File: src/rtl/dlx_bus_if.sv
// -----------------------------------------------------------------------------
// dlx_bus_if
//
// Bridges the DLX control FSM / datapath to a simple request/acknowledge
// memory bus. The control FSM raises mr or mw and holds it until it sees busy
// low. One bus cycle is then run per held request. Requests that are
// misaligned, ambiguous (mr and mw both high) or left unacknowledged for
// TIMEOUT access cycles park the block in a sticky error state. Only reset
// leaves that state.
//
// Parameters
//   TIMEOUT   number of ACCESS cycles without bus_ack before the cycle is
//             aborted (1..255)
//
// Ports
//   clk       rising-edge clock
//   rst_n     asynchronous active-low reset
//   mr, mw    memory read / write request from the control FSM
//   ao        datapath address; [23:0] used, [31:24] ignored
//   do_data   datapath MDR write data
//   di        read data returned to the datapath (holds last read value)
//   busy      combinational stall to the control FSM
//   bus_err   sticky error flag
//   bus_req   external bus cycle request
//   bus_wr    1 = write cycle, 0 = read cycle (valid while bus_req high)
//   bus_addr  latched word address
//   bus_dout  latched write data
//   bus_din   read data from memory, sampled only with bus_ack
//   bus_ack   memory completion strobe
// -----------------------------------------------------------------------------
module dlx_bus_if #(
   parameter int unsigned TIMEOUT = 16
) (
   input  logic        clk,
   input  logic        rst_n,
   input  logic        mr,
   input  logic        mw,
   input  logic [31:0] ao,
   input  logic [31:0] do_data,
   output logic [31:0] di,
   output logic        busy,
   output logic        bus_err,
   output logic        bus_req,
   output logic        bus_wr,
   output logic [23:0] bus_addr,
   output logic [31:0] bus_dout,
   input  logic [31:0] bus_din,
   input  logic        bus_ack
);

   localparam logic [1:0] ST_IDLE   = 2'd0;
   localparam logic [1:0] ST_ACCESS = 2'd1;
   localparam logic [1:0] ST_DONE   = 2'd2;
   localparam logic [1:0] ST_ERR    = 2'd3;

   // Counter value of the last ACCESS cycle allowed to go unacknowledged.
   // The counter starts at 0 in the first ACCESS cycle, so the abort happens
   // after exactly TIMEOUT access cycles.
   localparam logic [7:0] CNT_LAST = 8'(TIMEOUT - 1);

   logic [1:0]  state_reg,    state_next;
   logic [7:0]  cnt_reg,      cnt_next;
   logic [31:0] di_reg,       di_next;
   logic        bus_req_reg,  bus_req_next;
   logic        bus_wr_reg,   bus_wr_next;
   logic        bus_err_reg,  bus_err_next;
   logic [23:0] bus_addr_reg, bus_addr_next;
   logic [31:0] bus_dout_reg, bus_dout_next;

   // Exactly one request line high: a well-formed request.
   logic single_req;
   logic aligned;

   // The top address byte is not decoded on this bus.
   logic unused_ao;

   assign single_req = mr ^ mw;
   assign aligned    = (ao[1:0] == 2'b00);
   assign unused_ao  = ^ao[31:24];

   // -------------------------------------------------------------------------
   // Next-state logic
   // -------------------------------------------------------------------------
   always_comb begin
      state_next    = state_reg;
      cnt_next      = cnt_reg;
      di_next       = di_reg;
      bus_req_next  = bus_req_reg;
      bus_wr_next   = bus_wr_reg;
      bus_err_next  = bus_err_reg;
      bus_addr_next = bus_addr_reg;
      bus_dout_next = bus_dout_reg;

      case (state_reg)
         ST_IDLE: begin
            if (mr && mw) begin
               // Ambiguous request: never start a bus cycle for it.
               state_next   = ST_ERR;
               bus_err_next = 1'b1;
            end else if (single_req) begin
               if (aligned) begin
                  // Address, data and direction are frozen here and stay
                  // untouched until the cycle ends.
                  bus_addr_next = ao[23:0];
                  bus_dout_next = do_data;
                  bus_wr_next   = mw;
                  bus_req_next  = 1'b1;
                  cnt_next      = 8'd0;
                  state_next    = ST_ACCESS;
               end else begin
                  state_next   = ST_ERR;
                  bus_err_next = 1'b1;
               end
            end
         end

         ST_ACCESS: begin
            if (bus_ack) begin
               bus_req_next = 1'b0;
               // Writes leave di alone so it keeps the last read value.
               if (!bus_wr_reg) begin
                  di_next = bus_din;
               end
               state_next = ST_DONE;
            end else if (cnt_reg == CNT_LAST) begin
               bus_req_next = 1'b0;
               bus_err_next = 1'b1;
               state_next   = ST_ERR;
            end else begin
               cnt_next = cnt_reg + 8'd1;
            end
         end

         ST_DONE: begin
            // The control FSM may still be holding the request it just had
            // serviced; wait for it to drop so it is not serviced twice.
            if (!mr && !mw) begin
               state_next = ST_IDLE;
            end
         end

         default: begin
            // ST_ERR: parked until reset; requests and acks are ignored.
            bus_req_next = 1'b0;
            bus_err_next = 1'b1;
         end
      endcase
   end

   // -------------------------------------------------------------------------
   // State registers
   // -------------------------------------------------------------------------
   always_ff @(posedge clk or negedge rst_n) begin
      if (!rst_n) begin
         state_reg    <= ST_IDLE;
         cnt_reg      <= 8'd0;
         di_reg       <= 32'd0;
         bus_req_reg  <= 1'b0;
         bus_wr_reg   <= 1'b0;
         bus_err_reg  <= 1'b0;
         bus_addr_reg <= 24'd0;
         bus_dout_reg <= 32'd0;
      end else begin
         state_reg    <= state_next;
         cnt_reg      <= cnt_next;
         di_reg       <= di_next;
         bus_req_reg  <= bus_req_next;
         bus_wr_reg   <= bus_wr_next;
         bus_err_reg  <= bus_err_next;
         bus_addr_reg <= bus_addr_next;
         bus_dout_reg <= bus_dout_next;
      end
   end

   // -------------------------------------------------------------------------
   // Outputs
   // -------------------------------------------------------------------------
   // busy is combinational so the control FSM stalls in the same cycle it
   // raises a request, before the bus cycle has been registered.
   always_comb begin
      busy = 1'b0;
      case (state_reg)
         ST_IDLE:   busy = single_req;
         ST_ACCESS: busy = 1'b1;
         default:   busy = 1'b0;
      endcase
   end

   assign di       = di_reg;
   assign bus_err  = bus_err_reg;
   assign bus_req  = bus_req_reg;
   assign bus_wr   = bus_wr_reg;
   assign bus_addr = bus_addr_reg;
   assign bus_dout = bus_dout_reg;

endmodule

File: config.mk
export PLATFORM = asap7
export DESIGN_NAME = dlx_bus_if
export DESIGN_NICKNAME = d
export VERILOG_FILES = /design/src/rtl/dlx_bus_if.sv
export SDC_FILE = /design/constraint.sdc
export NUM_CORES = 1
export LEC_CHECK = 0
export BUFFER_PORTS_ARGS = -buffer_cell BUFx3_ASAP7_75t_R
export CELL_PAD_IN_SITES_DETAIL_PLACEMENT = 0
export CELL_PAD_IN_SITES_GLOBAL_PLACEMENT = 2
export CORE_MARGIN = 3
export CORE_UTILIZATION = 30
export CORNER = BC
export DETAILED_ROUTE_END_ITERATION = 7
export PLACE_DENSITY_LB_ADDON = 0.1
export SYNTH_ARGS = -nofsm -noshare
export SYNTH_HDL_FRONTEND = slang
export SYNTH_SLANG_ARGS = --single-unit
File: constraint.sdc
# times in ps, capacitances in fF
create_clock -name clk -period 470 [get_ports clk]
set_input_delay 94 -clock clk [delete_from_list [all_inputs] [get_ports clk]]
set_output_delay 94 -clock clk [all_outputs]
set_load 0.5 [all_outputs]
# == After elaboration in Yosys (flattened, before gate mapping) ==
# Cells that the tools add are included.
# word_totals
reg_bits,101
out_inout_bits,92
latchBits,0
romBits,0
n_memories,0
wordCells,66
ram_bits,0
# op_classes
n_addsub,1
muxes,26
n_shift,0
div_mod_pow,0
order_cmp,0
multipliers,0
reduce_logical,14
bitwise_logic,4
eq_ne,13
# op_table
cell,n
two-way mux 8 bit,5
one-hot mux 8 bit (2 select lines),1
"!= test 2 bit, second input constant",7
two-way mux 2 bit,6
two-way mux 1 bit,10
AND reduction 5 bit,2
"!= test 3 bit, second input constant",3
"adder 8 x 1 -> 8 bit, second input constant",1
"== test 8 x 4 -> 1 bit, second input constant",1
AND reduction 4 bit,2
one-hot mux 1 bit (3 select lines),2
one-hot mux 2 bit (3 select lines),1
AND reduction 6 bit,1
logical NOT 2 bit,2
inverter 1 bit,3
AND reduction 3 bit,1
nonzero test 3 bit,1
"== test 2 x 1 -> 1 bit, second input constant",1
"== test 2 bit, second input constant",1
logical AND 1 bit,2
logical NOT 1 bit,2
one-hot mux 1 bit (2 select lines),1
nonzero test 2 bit,1
XOR 1 bit,1

# == Longest topological paths before layout ==
# Gate-level depths: netlist of the first run.
# logic_depth
depth_word,5
mapped_depth,8

# == Least setup slack after synthesis of the first run ==
# Ideal clock, no wire load.
# synth_timing
path_kind,input port to flip-flop
from,in mw
to,"reg bus_addr_reg[10], in the netlist bus_addr[10]"
slack_ps,234.2
stages,6
setup_time_ps,14.8
t_arrival_ps,221.0
n_path_buf,2
required_time_ps,455.2
path_cell_list,XNOR2x2 OR3x1 NOR2x1 BUFx2 BUFx2 AO21x1
# synth_between
elab_chain_len,3
# synth_lines
element,line,rtl
"start, declared",37,"input logic mw,"
logical AND 1 bit,96,if (mr && mw) begin
inverter 1 bit (no source line),--,
AND reduction 4 bit (no source line) (*),--,
"end signal, assigned",170,bus_addr_reg <= bus_addr_next;
"end, declared",67,"logic [23:0] bus_addr_reg, bus_addr_next;"
# Every way passes the cells marked *; elsewhere a longest branch is shown, timed or not.
# A chain may end at the register's enable or synchronous reset.

# == Worst setup path in the final report of the first run ==
# layout_timing
from,reg state_reg[0]
to,"reg di_reg[18], in the netlist di[18]"
# layout_between
elab_chain_len,2
# layout_lines
element,line,rtl
"start, declared",61,"logic [1:0] state_reg, state_next;"
"start signal, assigned",164,state_reg <= state_next;
== test 2 x 1 -> 1 bit,94,case (state_reg)
AND reduction 3 bit (no source line),--,
"end signal, assigned",166,di_reg <= di_next;
"end, declared",63,"logic [31:0] di_reg, di_next;"
# Every way passes these cells.

==> results by group, run 1 <==
Place
  • Buffers on Ports: 184
  • Post-Place Setup Slack: 165.4 ps
  • DP HPWL: 1472 um
  • Placed instance area: 87.92 um2
  • GP Congestion: 0.5159

Clock network
  • CTS buffer count: 9
  • CTS tree: built
  • CTS clk-pin slew, worst paths: 22 ps
  • H-tree depth: 3
  • Clock Tree Root: BUFx4
  • CTS Buffer Depth: 2
  • Post-CTS Setup Inserts: 0
  • Clock sinks: 101
  • CTS resizes: 0
  • CTS hold repair buffers: 0
  • Clock Latency Late Sink: 49 ps

STA
  • Max Clock Freq: 3524 MHz
  • Final worst path period need: 283.7 ps
  • Skew final: 3.645 ps
  • RSZ-0062 raised after global routing: no
  • Fin. Hold Viols: 0
  • Final setup violation count: 0
  • Final WS setup: 186.3 ps
  • Setup Total Neg Slack: 0 ps
  • Period utilisation layout: 60.37%
  • Worst slew pin tran: 225.1 ps
  • Pins Over Slew Limit: 0
  • Slew HR: 29.65%

Critical path
  • CP Class: reg -> reg
  • Reg2reg start: state_reg[0]
  • Crit start category: register
  • Worst setup EP type: register
  • Crit path cell chain: INVx1, AND2x2, AND3x2, BUFx3, NOR2x1, AO21x1
  • Crit path to: di[18]
  • Critical Path Fanout Max: 40
  • CP required: 515 ps
  • Reg2reg setup slack: 186 ps
  • R2R Path End: di[18]
  • Crit path launch: state_reg[0]
  • Delay of the slowest critical-path stage: 63 ps
  • Slowest-stage cell, CP: DFFASRHQNx1
  • Arr. time, crit path: 329 ps
  • R2r worst-path depth: 6

Cells and area
  • Diode count: 0
  • Most common cell after layout, fill and taps aside: BUFx3
  • Footprint of the multi-input gates: 21.05 um2
  • Final Cell Area: 89.64 um2
  • Register area: 38.29 um2
  • Share of cells above drive strength 1: 29.95%
  • Most frequent cells in the layout: 186 x BUFx3, 103 x INVx1, 101 x DFFASRHQNx1, 101 x TIEHIx1, 94 x AO21x1
  • Fin util: 42.49%
  • Layout Nets: 834
  • Fill cells: 1099
  • Layout area overhead: 36.56%

Routing
  • DR vias: 4742
  • M3 routed WL: 639 um
  • Antenna-violating nets left: 0
  • Highest metal used: M5
  • Via density: 5.618
  • M4 WL: 343 um
  • WL M2: 664 um
  • WL final: 1856 um
  • WL/cell: 2.199 um
  • Starting DRT DRC Count: 120
  • Total iterations of the first detailed-routing run: 4
  • DRC Markers: 0

Flow run
  • Maximum capacitance violations: 0

Global route
  • GRT Residual Overflow: 0
  • First-pass GRT wire length: 2722 um
  • Largest net degree at the start of global routing: 83
  • GRT Overall Usage: 5.122%
  • Vias in the first global route: 4458

Floorplan
  • # IOs: 193
  • Die Wd: 20.79 um
  • Core box area: 211.0 um2
  • Die height: 20.79 um
  • # rows: 53
  • Full die area: 432.3 um2
  • Initial Utilization: 31.11%

Min path
  • Worst hold start: bus_req
  • Worst hold path class: reg -> reg

Logic synthesis
  • Mapped Cells: 456
  • Synth Register Bits: 101
  • Post-Syn Area per Cell: 0.1439 um2
  • Yosys cell types: 29
  • Sequential share of the synthesized area: 58.33%
  • Synthesized area: 65.64 um2
  • Syn. warnings: 1

Power
  • PwrDens: 6171 nW/um2
  • Peak VDD IR: 1.874 mV
  • Leak Pwr: 0.05443 uW
  • Tot Pwr: 553.1 uW

Run status
  • Status: finished, final reports clean
## metrics by stage
step | instances | hold WS, ps
2_1_floorplan | 556 | 36.93
3_3_place_gp | 828 | 37.95
3_5_place_dp | 828 | 38.17
4_1_cts | 844 | 38.56
5_1_grt | 844 | 40.00
6_report | 844 | 38.74
## worst min path at each step
stage	to	slack, ps	depth (start not counted)
2_1_floorplan	bus_req	37	1
5_1_grt	bus_req	40	1
3_3_place_gp	bus_req	38	1
3_5_place_dp	bus_req	38	1
6_report	bus_req	39	1
4_1_cts	bus_req	39	1
## worst max-delay path, delay by kind of cell, from the launching register on
family          cells  cell delay (ps)
compound gates      1               19
buf+inv             2               77
flops               1               63
simple gates        3               95
## logic make-up after synthesis
group,after synthesis,synth area share (%)
buffers and inverters,125,9.640
DFF,101,58.33
and+or+nand+nor,119,16.26
xor gates and xnor gates,1,0.2443
AOI/OAI and AO/OA,109,15.46
other,1,0.06664
## power breakdown
group | switching (uW) | leakage (uW) | internal [uW] | total [uW]
Sequential | 7.38 | 0.0128 | 282 | 290
Clock | 117 | 0.00135 | 71.7 | 188
Combinational | 31.7 | 0.0403 | 43.6 | 75.3
Total | 156 | 0.0544 | 397 | 553
## cell usage after synthesis
master	instances	area share [%]
NOR3x1	1	0.24
AOI21x1	3	0.53
DFFASRHQNx1	101	58
AO21x1	94	13
AND3x1	10	1.3
AO221x1	3	0.67
AOI211x1	1	0.27
BUFx6f	1	0.22
INVx1	103	6.9
BUFx3	4	0.53
OR3x4	2	0.40
AND3x2	1	0.16
NOR2x1	93	12
AND2x2	4	0.53
AND5x1	1	0.18
OR3x1	3	0.40
OR4x2	1	0.18
OR5x1	1	0.18
OAI21x1	2	0.36
XNOR2x2	1	0.24
BUFx2	15	1.7
AO221x2	1	0.24
AO22x1	1	0.20
TIEHIx1	1	0.067
NAND2x1	1	0.13
OR2x2	1	0.13
BUFx4f	2	0.36
OA21x2	2	0.31
OA211x2	2	0.36
## cell type report
type | count | share of cell area [%]
Clock buffer | 11 | 1.366
Clock inverter | 5 | 0.5530
Inverter | 103 | 5.026
Multi-Input combinational cell | 229 | 23.49
Sequential cell | 101 | 42.71
Tap cell | 106 | 3.448
Tie cell | 101 | 4.928
Timing Repair Buffer | 188 | 18.48
## per-layer routing
| layer | vias up | global-route usage (%) |
|---|---|---|
| M7 | - | 0 |
| M5 | 0 | 3.662 |
| M4 | 114 | 4.798 |
| M6 | 0 | 0 |
| M3 | 310 | 7.294 |
| M2 | 2474 | 10.22 |
| M1 | 1844 | - |
Note: power is estimated with default switching activity, not from simulation.
==> run 2: changes to the inputs <==
- clock period: 470 -> 290 ps (I/O delays scaled with it)
==> run 2 against run 1 <==
Compared with the run above:
- routed wire length is 0.48% higher
- clock power grew 65%
- critical path depth fell by 1
- maximum frequency grew 22%
- sequential share of layout area decreased by 0.38 points
- total power up 63%
- global-route usage up 0.065 points
- non-clock buffer count up 6
- clock skew up 0.51 ps
- hold slack got worse by 30 ps
- critical endpoint is now di[1]
==> results by group, run 2 (synthesized netlist as in run 1, its figures left out) <==
Clock network
  • Clock sinks: 101
  • CTS hold repair buffers: 0
  • CTS Buffer Depth: 2
  • H-tree depth: 3
  • CTS buffer count: 9
  • Post-CTS Setup Inserts: 0
  • CTS tree: built
  • Clock Tree Root: BUFx4
  • Clock Latency Late Sink: 50 ps
  • CTS resizes: 0
  • CTS clk-pin slew, worst paths: 25 ps

STA
  • Setup Total Neg Slack: 0 ps
  • Worst slew pin tran: 158.5 ps
  • Slew HR: 50.46%
  • Final worst path period need: 233.5 ps
  • Fin. Hold Viols: 0
  • Period utilisation layout: 80.52%
  • Final WS setup: 56.49 ps
  • Skew final: 4.157 ps
  • RSZ-0062 raised after global routing: no
  • Fin Hold WS: 8.621 ps
  • Max Clock Freq: 4283 MHz
  • Final setup violation count: 0
  • Pins Over Slew Limit: 0

Routing
  • Total iterations of the first detailed-routing run: 4
  • WL final: 1865 um
  • DR vias: 4763
  • Via density: 5.604
  • WL/cell: 2.194 um
  • DRC Markers: 0
  • Starting DRT DRC Count: 111
  • Antenna-violating nets left: 0

Power
  • Tot Pwr: 901.6 uW
  • Peak VDD IR: 3.307 mV
  • PwrDens: 9970 nW/um2
  • Leak Pwr: 0.05539 uW

Place
  • Post-Place Setup Slack: 60.39 ps
  • Placed Cells: 834
  • Buffers on Ports: 184
  • DP HPWL: 1532 um
  • GP Congestion: 0.5303

Cells and area
  • Diode count: 0
  • Most common cell after layout, fill and taps aside: BUFx3
  • Share of cells above drive strength 1: 30.51%
  • Most frequent cells in the layout: 188 x BUFx3, 103 x INVx1, 101 x DFFASRHQNx1, 101 x TIEHIx1, 94 x AO21x1
  • Post-Layout Cell Count: 850
  • Layout area overhead: 37.78%
  • Layout Nets: 840

Critical path
  • Slowest-stage cell, CP: DFFASRHQNx1
  • Delay of the slowest critical-path stage: 64 ps
  • Arr. time, crit path: 269 ps
  • Crit path max-delay family: simple AND/OR/NAND/NOR gates
  • Worst setup EP type: register
  • Crit start category: register
  • Critical Path Fanout Max: 15
  • CP required: 326 ps
  • Worst path bufs/invs: 2
  • CP Class: reg -> reg
  • Crit path cell chain: INVx1, AND2x2, AND3x2, BUFx3, AO21x1

Run status
  • Status: finished, final reports clean

Min path
  • Worst hold path class: in -> async

Global route
  • GRT Residual Overflow: 0
  • Largest net degree at the start of global routing: 49
  • First-pass GRT wire length: 2754 um
  • GRT Overall Usage: 5.188%
  • Vias in the first global route: 4446

Floorplan
  • # IOs: 193
  • Core box area: 211.0 um2
  • # rows: 53
  • Die height: 20.79 um
  • Die Wd: 20.79 um
  • Full die area: 432.3 um2
  • Initial Utilization: 31.11%

Flow run
  • Maximum capacitance violations: 0
## run 2: changes by cell type in the layout (fill, tap and decap cells not counted), sizes merged
| cell | before | now |
|---|---|---|
| BUF | 199 | 205 |
## run 2: per-layer routing
metal  wire (um)  track usage [%]
M7             0                0
M2           690            10.53
M5           202            3.717
M3           652            7.450
M6             0                0
M4           319            4.583
## run 2: metrics by stage
stage	area [um2]	utilization [%]
4_1_cts	90.44	42.87
5_1_grt	90.44	42.87
3_3_place_gp	88.68	42.03
2_1_floorplan	70.01	-
6_report	90.44	42.87
3_5_place_dp	88.68	42.03
## run 2: final timing paths
kind	endpoint	depth (start not counted)	slack, ps	startpoint
min	di[10]	1	9	rst_n
max in group asynchronous	di[2]	2	179	rst_n
max reg2reg	di[1]	5	56	state_reg[0]
min reg2reg	bus_req	1	39	bus_req
min in group clk	di[12]	2	16	bus_din[12]
max	di[1]	5	56	state_reg[0]
## run 2: where the power goes
part / switching, uW / total [uW] / internal (uW) / leakage (uW)
clock network: 190 / 310 / 120 / 0.00138
logic: 51.7 / 123 / 71.7 / 0.0412
registers: 12.1 / 468 / 456 / 0.0128
## run 2: cell type report
class	count	area, um2
Clock inverter	5	0.4957
Tap cell	106	3.091
Clock buffer	11	1.268
Inverter	103	4.505
Tie cell	101	4.418
Multi-Input combinational cell	229	21.05
Fill cell	1102	120.5
Timing Repair Buffer	194	17.32
Sequential cell	101	38.29
==> run 3: changes to the inputs <==
- ABC_AREA: not set -> 1
- CORE_UTILIZATION: 30 -> 29
- clock period: 290 -> 194 ps (I/O delays scaled with it)
==> run 3 against run 2 <==
Compared with the run above:
- count of clock-buffer cells in the layout rose by 1
- final area rose by 9.6%
- clock power increased by 63%
- synthesized cell count up 8.8%
- sequential cell count did not move
- critical path depth fell by 2
- synthesized area up 6.9%
- first-iteration DRC count is 26% higher
- critical path type is now reg -> out
- largest power group is now combinational cells
==> results by group, run 3 <==
Run status
  • Status: finished, final reports clean

Power
  • Peak VDD IR: 8.183 mV
  • P_sw: 1065 uW
  • PwrDens: 32950 nW/um2
  • Clock network power share: 15.5%
  • Share of total power in sequential cells: 39.3%
  • Internal Pwr Total: 2201 uW
  • Leak Pwr: 0.05147 uW
  • Combinational Power Share: 45.2%
  • Switch share: 32.60%

Clock network
  • CTS tree: built
  • Clock sinks: 101
  • H-tree depth: 3
  • CTS buffer count: 9
  • Clock Tree Root: BUFx4
  • CTS Buffer Depth: 2
  • CTS resizes: 0
  • CTS clk-pin slew, worst paths: 22 ps
  • Clock Latency Late Sink: 51 ps

Critical path
  • Worst setup EP type: primary output
  • CP Class: reg -> out
  • CP required: 155 ps
  • Critical Path Fanout Max: 4
  • CP dominant cell by count: BUFx3
  • Slowest-stage cell, CP: DFFASRHQNx1
  • Arr. time, crit path: 152 ps
  • Crit path cell chain: BUFx3, AO21x1, BUFx3
  • Delay of the slowest critical-path stage: 51 ps
  • Crit start category: register

Logic synthesis
  • Post-synth top cells: 106 x INVx1, 101 x DFFASRHQNx1, 64 x NAND2x1
  • Synth top area share: 54.56%
  • Synth Register Bits: 101
  • Mapped Cells: 496
  • Synthesized area: 70.17 um2
  • Area leader, netlist: DFFASRHQNx1
  • Async SR Flop Fraction: 100.0%
  • Ys flop type: DFFASRHQNx1
  • Most common cell in the netlist: INVx1
  • Post-Syn Area per Cell: 0.1415 um2
  • Yosys cell types: 24
  • Synth top area cells: DFFASRHQNx1 55%, NAND2x1 8.0%, AND3x1 7.4%
  • Sequential share of the synthesized area: 54.56%
  • Syn. warnings: 1

STA
  • Fin Hold WS: 3.778 ps
  • Skew final: 4.957 ps
  • Worst slew pin tran: 111.7 ps
  • Slew HR: 65.10%
  • Pins Over Slew Limit: 0
  • Final setup violation count: 0
  • RSZ-0062 raised after global routing: yes
  • Fin. Hold Viols: 0
  • Final worst path period need: 191.0 ps
  • Setup Total Neg Slack: 0 ps
  • Period utilisation layout: 98.46%
  • Max Clock Freq: 5235 MHz

Routing
  • WL M2: 749 um
  • Via density: 5.701
  • WL final: 2182 um
  • Starting DRT DRC Count: 140
  • WL/cell: 2.311 um
  • DRC Markers: 0
  • M4 WL: 232 um
  • M3 routed WL: 970 um
  • Total iterations of the first detailed-routing run: 3
  • Antenna-violating nets left: 0
  • DR vias: 5382

Global route
  • First-pass GRT wire length: 3232 um
  • Busiest grt layer: M2
  • M3 Use GR: 10.61%
  • GRT Overall Usage: 5.649%
  • Routing usage on M4: 2.954%
  • Largest net degree at the start of global routing: 56
  • Vias in the first global route: 5315
  • GRT M2 Usage: 10.90%
  • GRT Residual Overflow: 0

Place
  • GP Congestion: 0.5238
  • DP HPWL: 1722 um
  • Placed Cells: 888
  • Buffers on Ports: 184

Cells and area
  • Diode count: 0
  • Most common cell after layout, fill and taps aside: BUFx3
  • Share of cells above drive strength 1: 37.86%
  • Fin util: 42.28%
  • Layout Nets: 928
  • Layout area overhead: 41.20%
  • Most frequent cells in the layout: 205 x BUFx3, 106 x INVx1, 101 x DFFASRHQNx1, 101 x TIEHIx1, 64 x NAND2x1
  • Post-Layout Cell Count: 944

Floorplan
  • Initial Utilization: 29.95%
  • Full die area: 464.6 um2
  • Die Wd: 21.56 um
  • Die height: 21.56 um
  • # rows: 56
  • Core box area: 234.3 um2
  • # IOs: 193

Flow run
  • Maximum capacitance violations: 0

Min path
  • Worst hold path class: in -> reg
run 3: changes by cell type in the layout (fill, tap and decap cells not counted), sizes merged, moves of 5 or more:
cell	previous run	this run
AND3	11	59
OAI21	2	9
NOR2	93	12
OR3	5	0
BUF	205	259
AO21	94	59
NAND2	1	68
OA21	2	32
run 3: cell type report:
type	count	area, um2
fillers	1313	135.2
flip-flops and latches	101	38.29
multi-input cells	258	24.45
repair buffers	247	21.65
inverters	109	4.841
tie cells	101	4.418
well taps	112	3.266
clock buffers	12	1.560
clock inverters	4	0.6124
run 3: per-layer routing:
metal / share of wire (%) / up-vias
M7: 0 / -
M6: 0 / 0
M5: 11 / 2
M4: 11 / 134
M3: 44 / 276
M2: 34 / 2885
M1: - / 2085
run 3: final timing paths:
kind,depth (start not counted),end,start,slack (ps)
max in group asynchronous,3,cnt_reg[1],rst_n,117
worst min-delay path,3,state_reg[1],bus_ack,4
worst max register to register,7,di[7],state_reg[0],3
min in group asynchronous,2,bus_dout[27],rst_n,8
worst min register to register,1,cnt_reg[2],cnt_reg[2],44
worst max-delay path,3,busy,state_reg[1],3
run 3: what timing repair did:
action / in CTS / in global routing
setup buffers: 5 / 2
setup endpoints to repair: 51 / 16
endpoints found under the hold margin: 43 / 0
pin swaps: 1 / 1
hold buffers: 33 / 0
run 3: power by group through the flow:
stage | logic, uW | registers [uW] | clock network, uW
after global routing | 1580 | 1300 | 541
after global placement | 1450 | 1320 | 0
after floorplan | 810 | 1300 | 0
final | 1480 | 1280 | 505
after detailed placement | 1450 | 1330 | 0
after CTS | 1520 | 1290 | 522
run 3: per-stage QoR:
stage | total power, uW | instance area (um2) | setup WS [ps]
floorplan | 2114 | 74.55 | 6.988
global placement | 2771 | 93.84 | -3.846
detailed placement | 2778 | 93.84 | -5.602
CTS | 3326 | 98.85 | -0.5495
global route | 3425 | 99.09 | -3.584
finish | 3265 | 99.09 | 2.982
run 3: worst max-delay path, delay by kind of cell, from the launching register on:
family                 cells  cell delay [ps]
buffers and inverters      2               35
AO/OA/AOI/OAI              1               16
flip-flops                 1               51
run 3: cell families after synthesis:
kind of cell | Yosys count | synth area share, %
xor gates and xnor gates | 3 | 0.6856
and+or+nand+nor | 148 | 19.45
other | 1 | 0.06233
buffers and inverters | 136 | 10.53
DFF | 101 | 54.56
AOI/OAI and AO/OA | 107 | 14.71
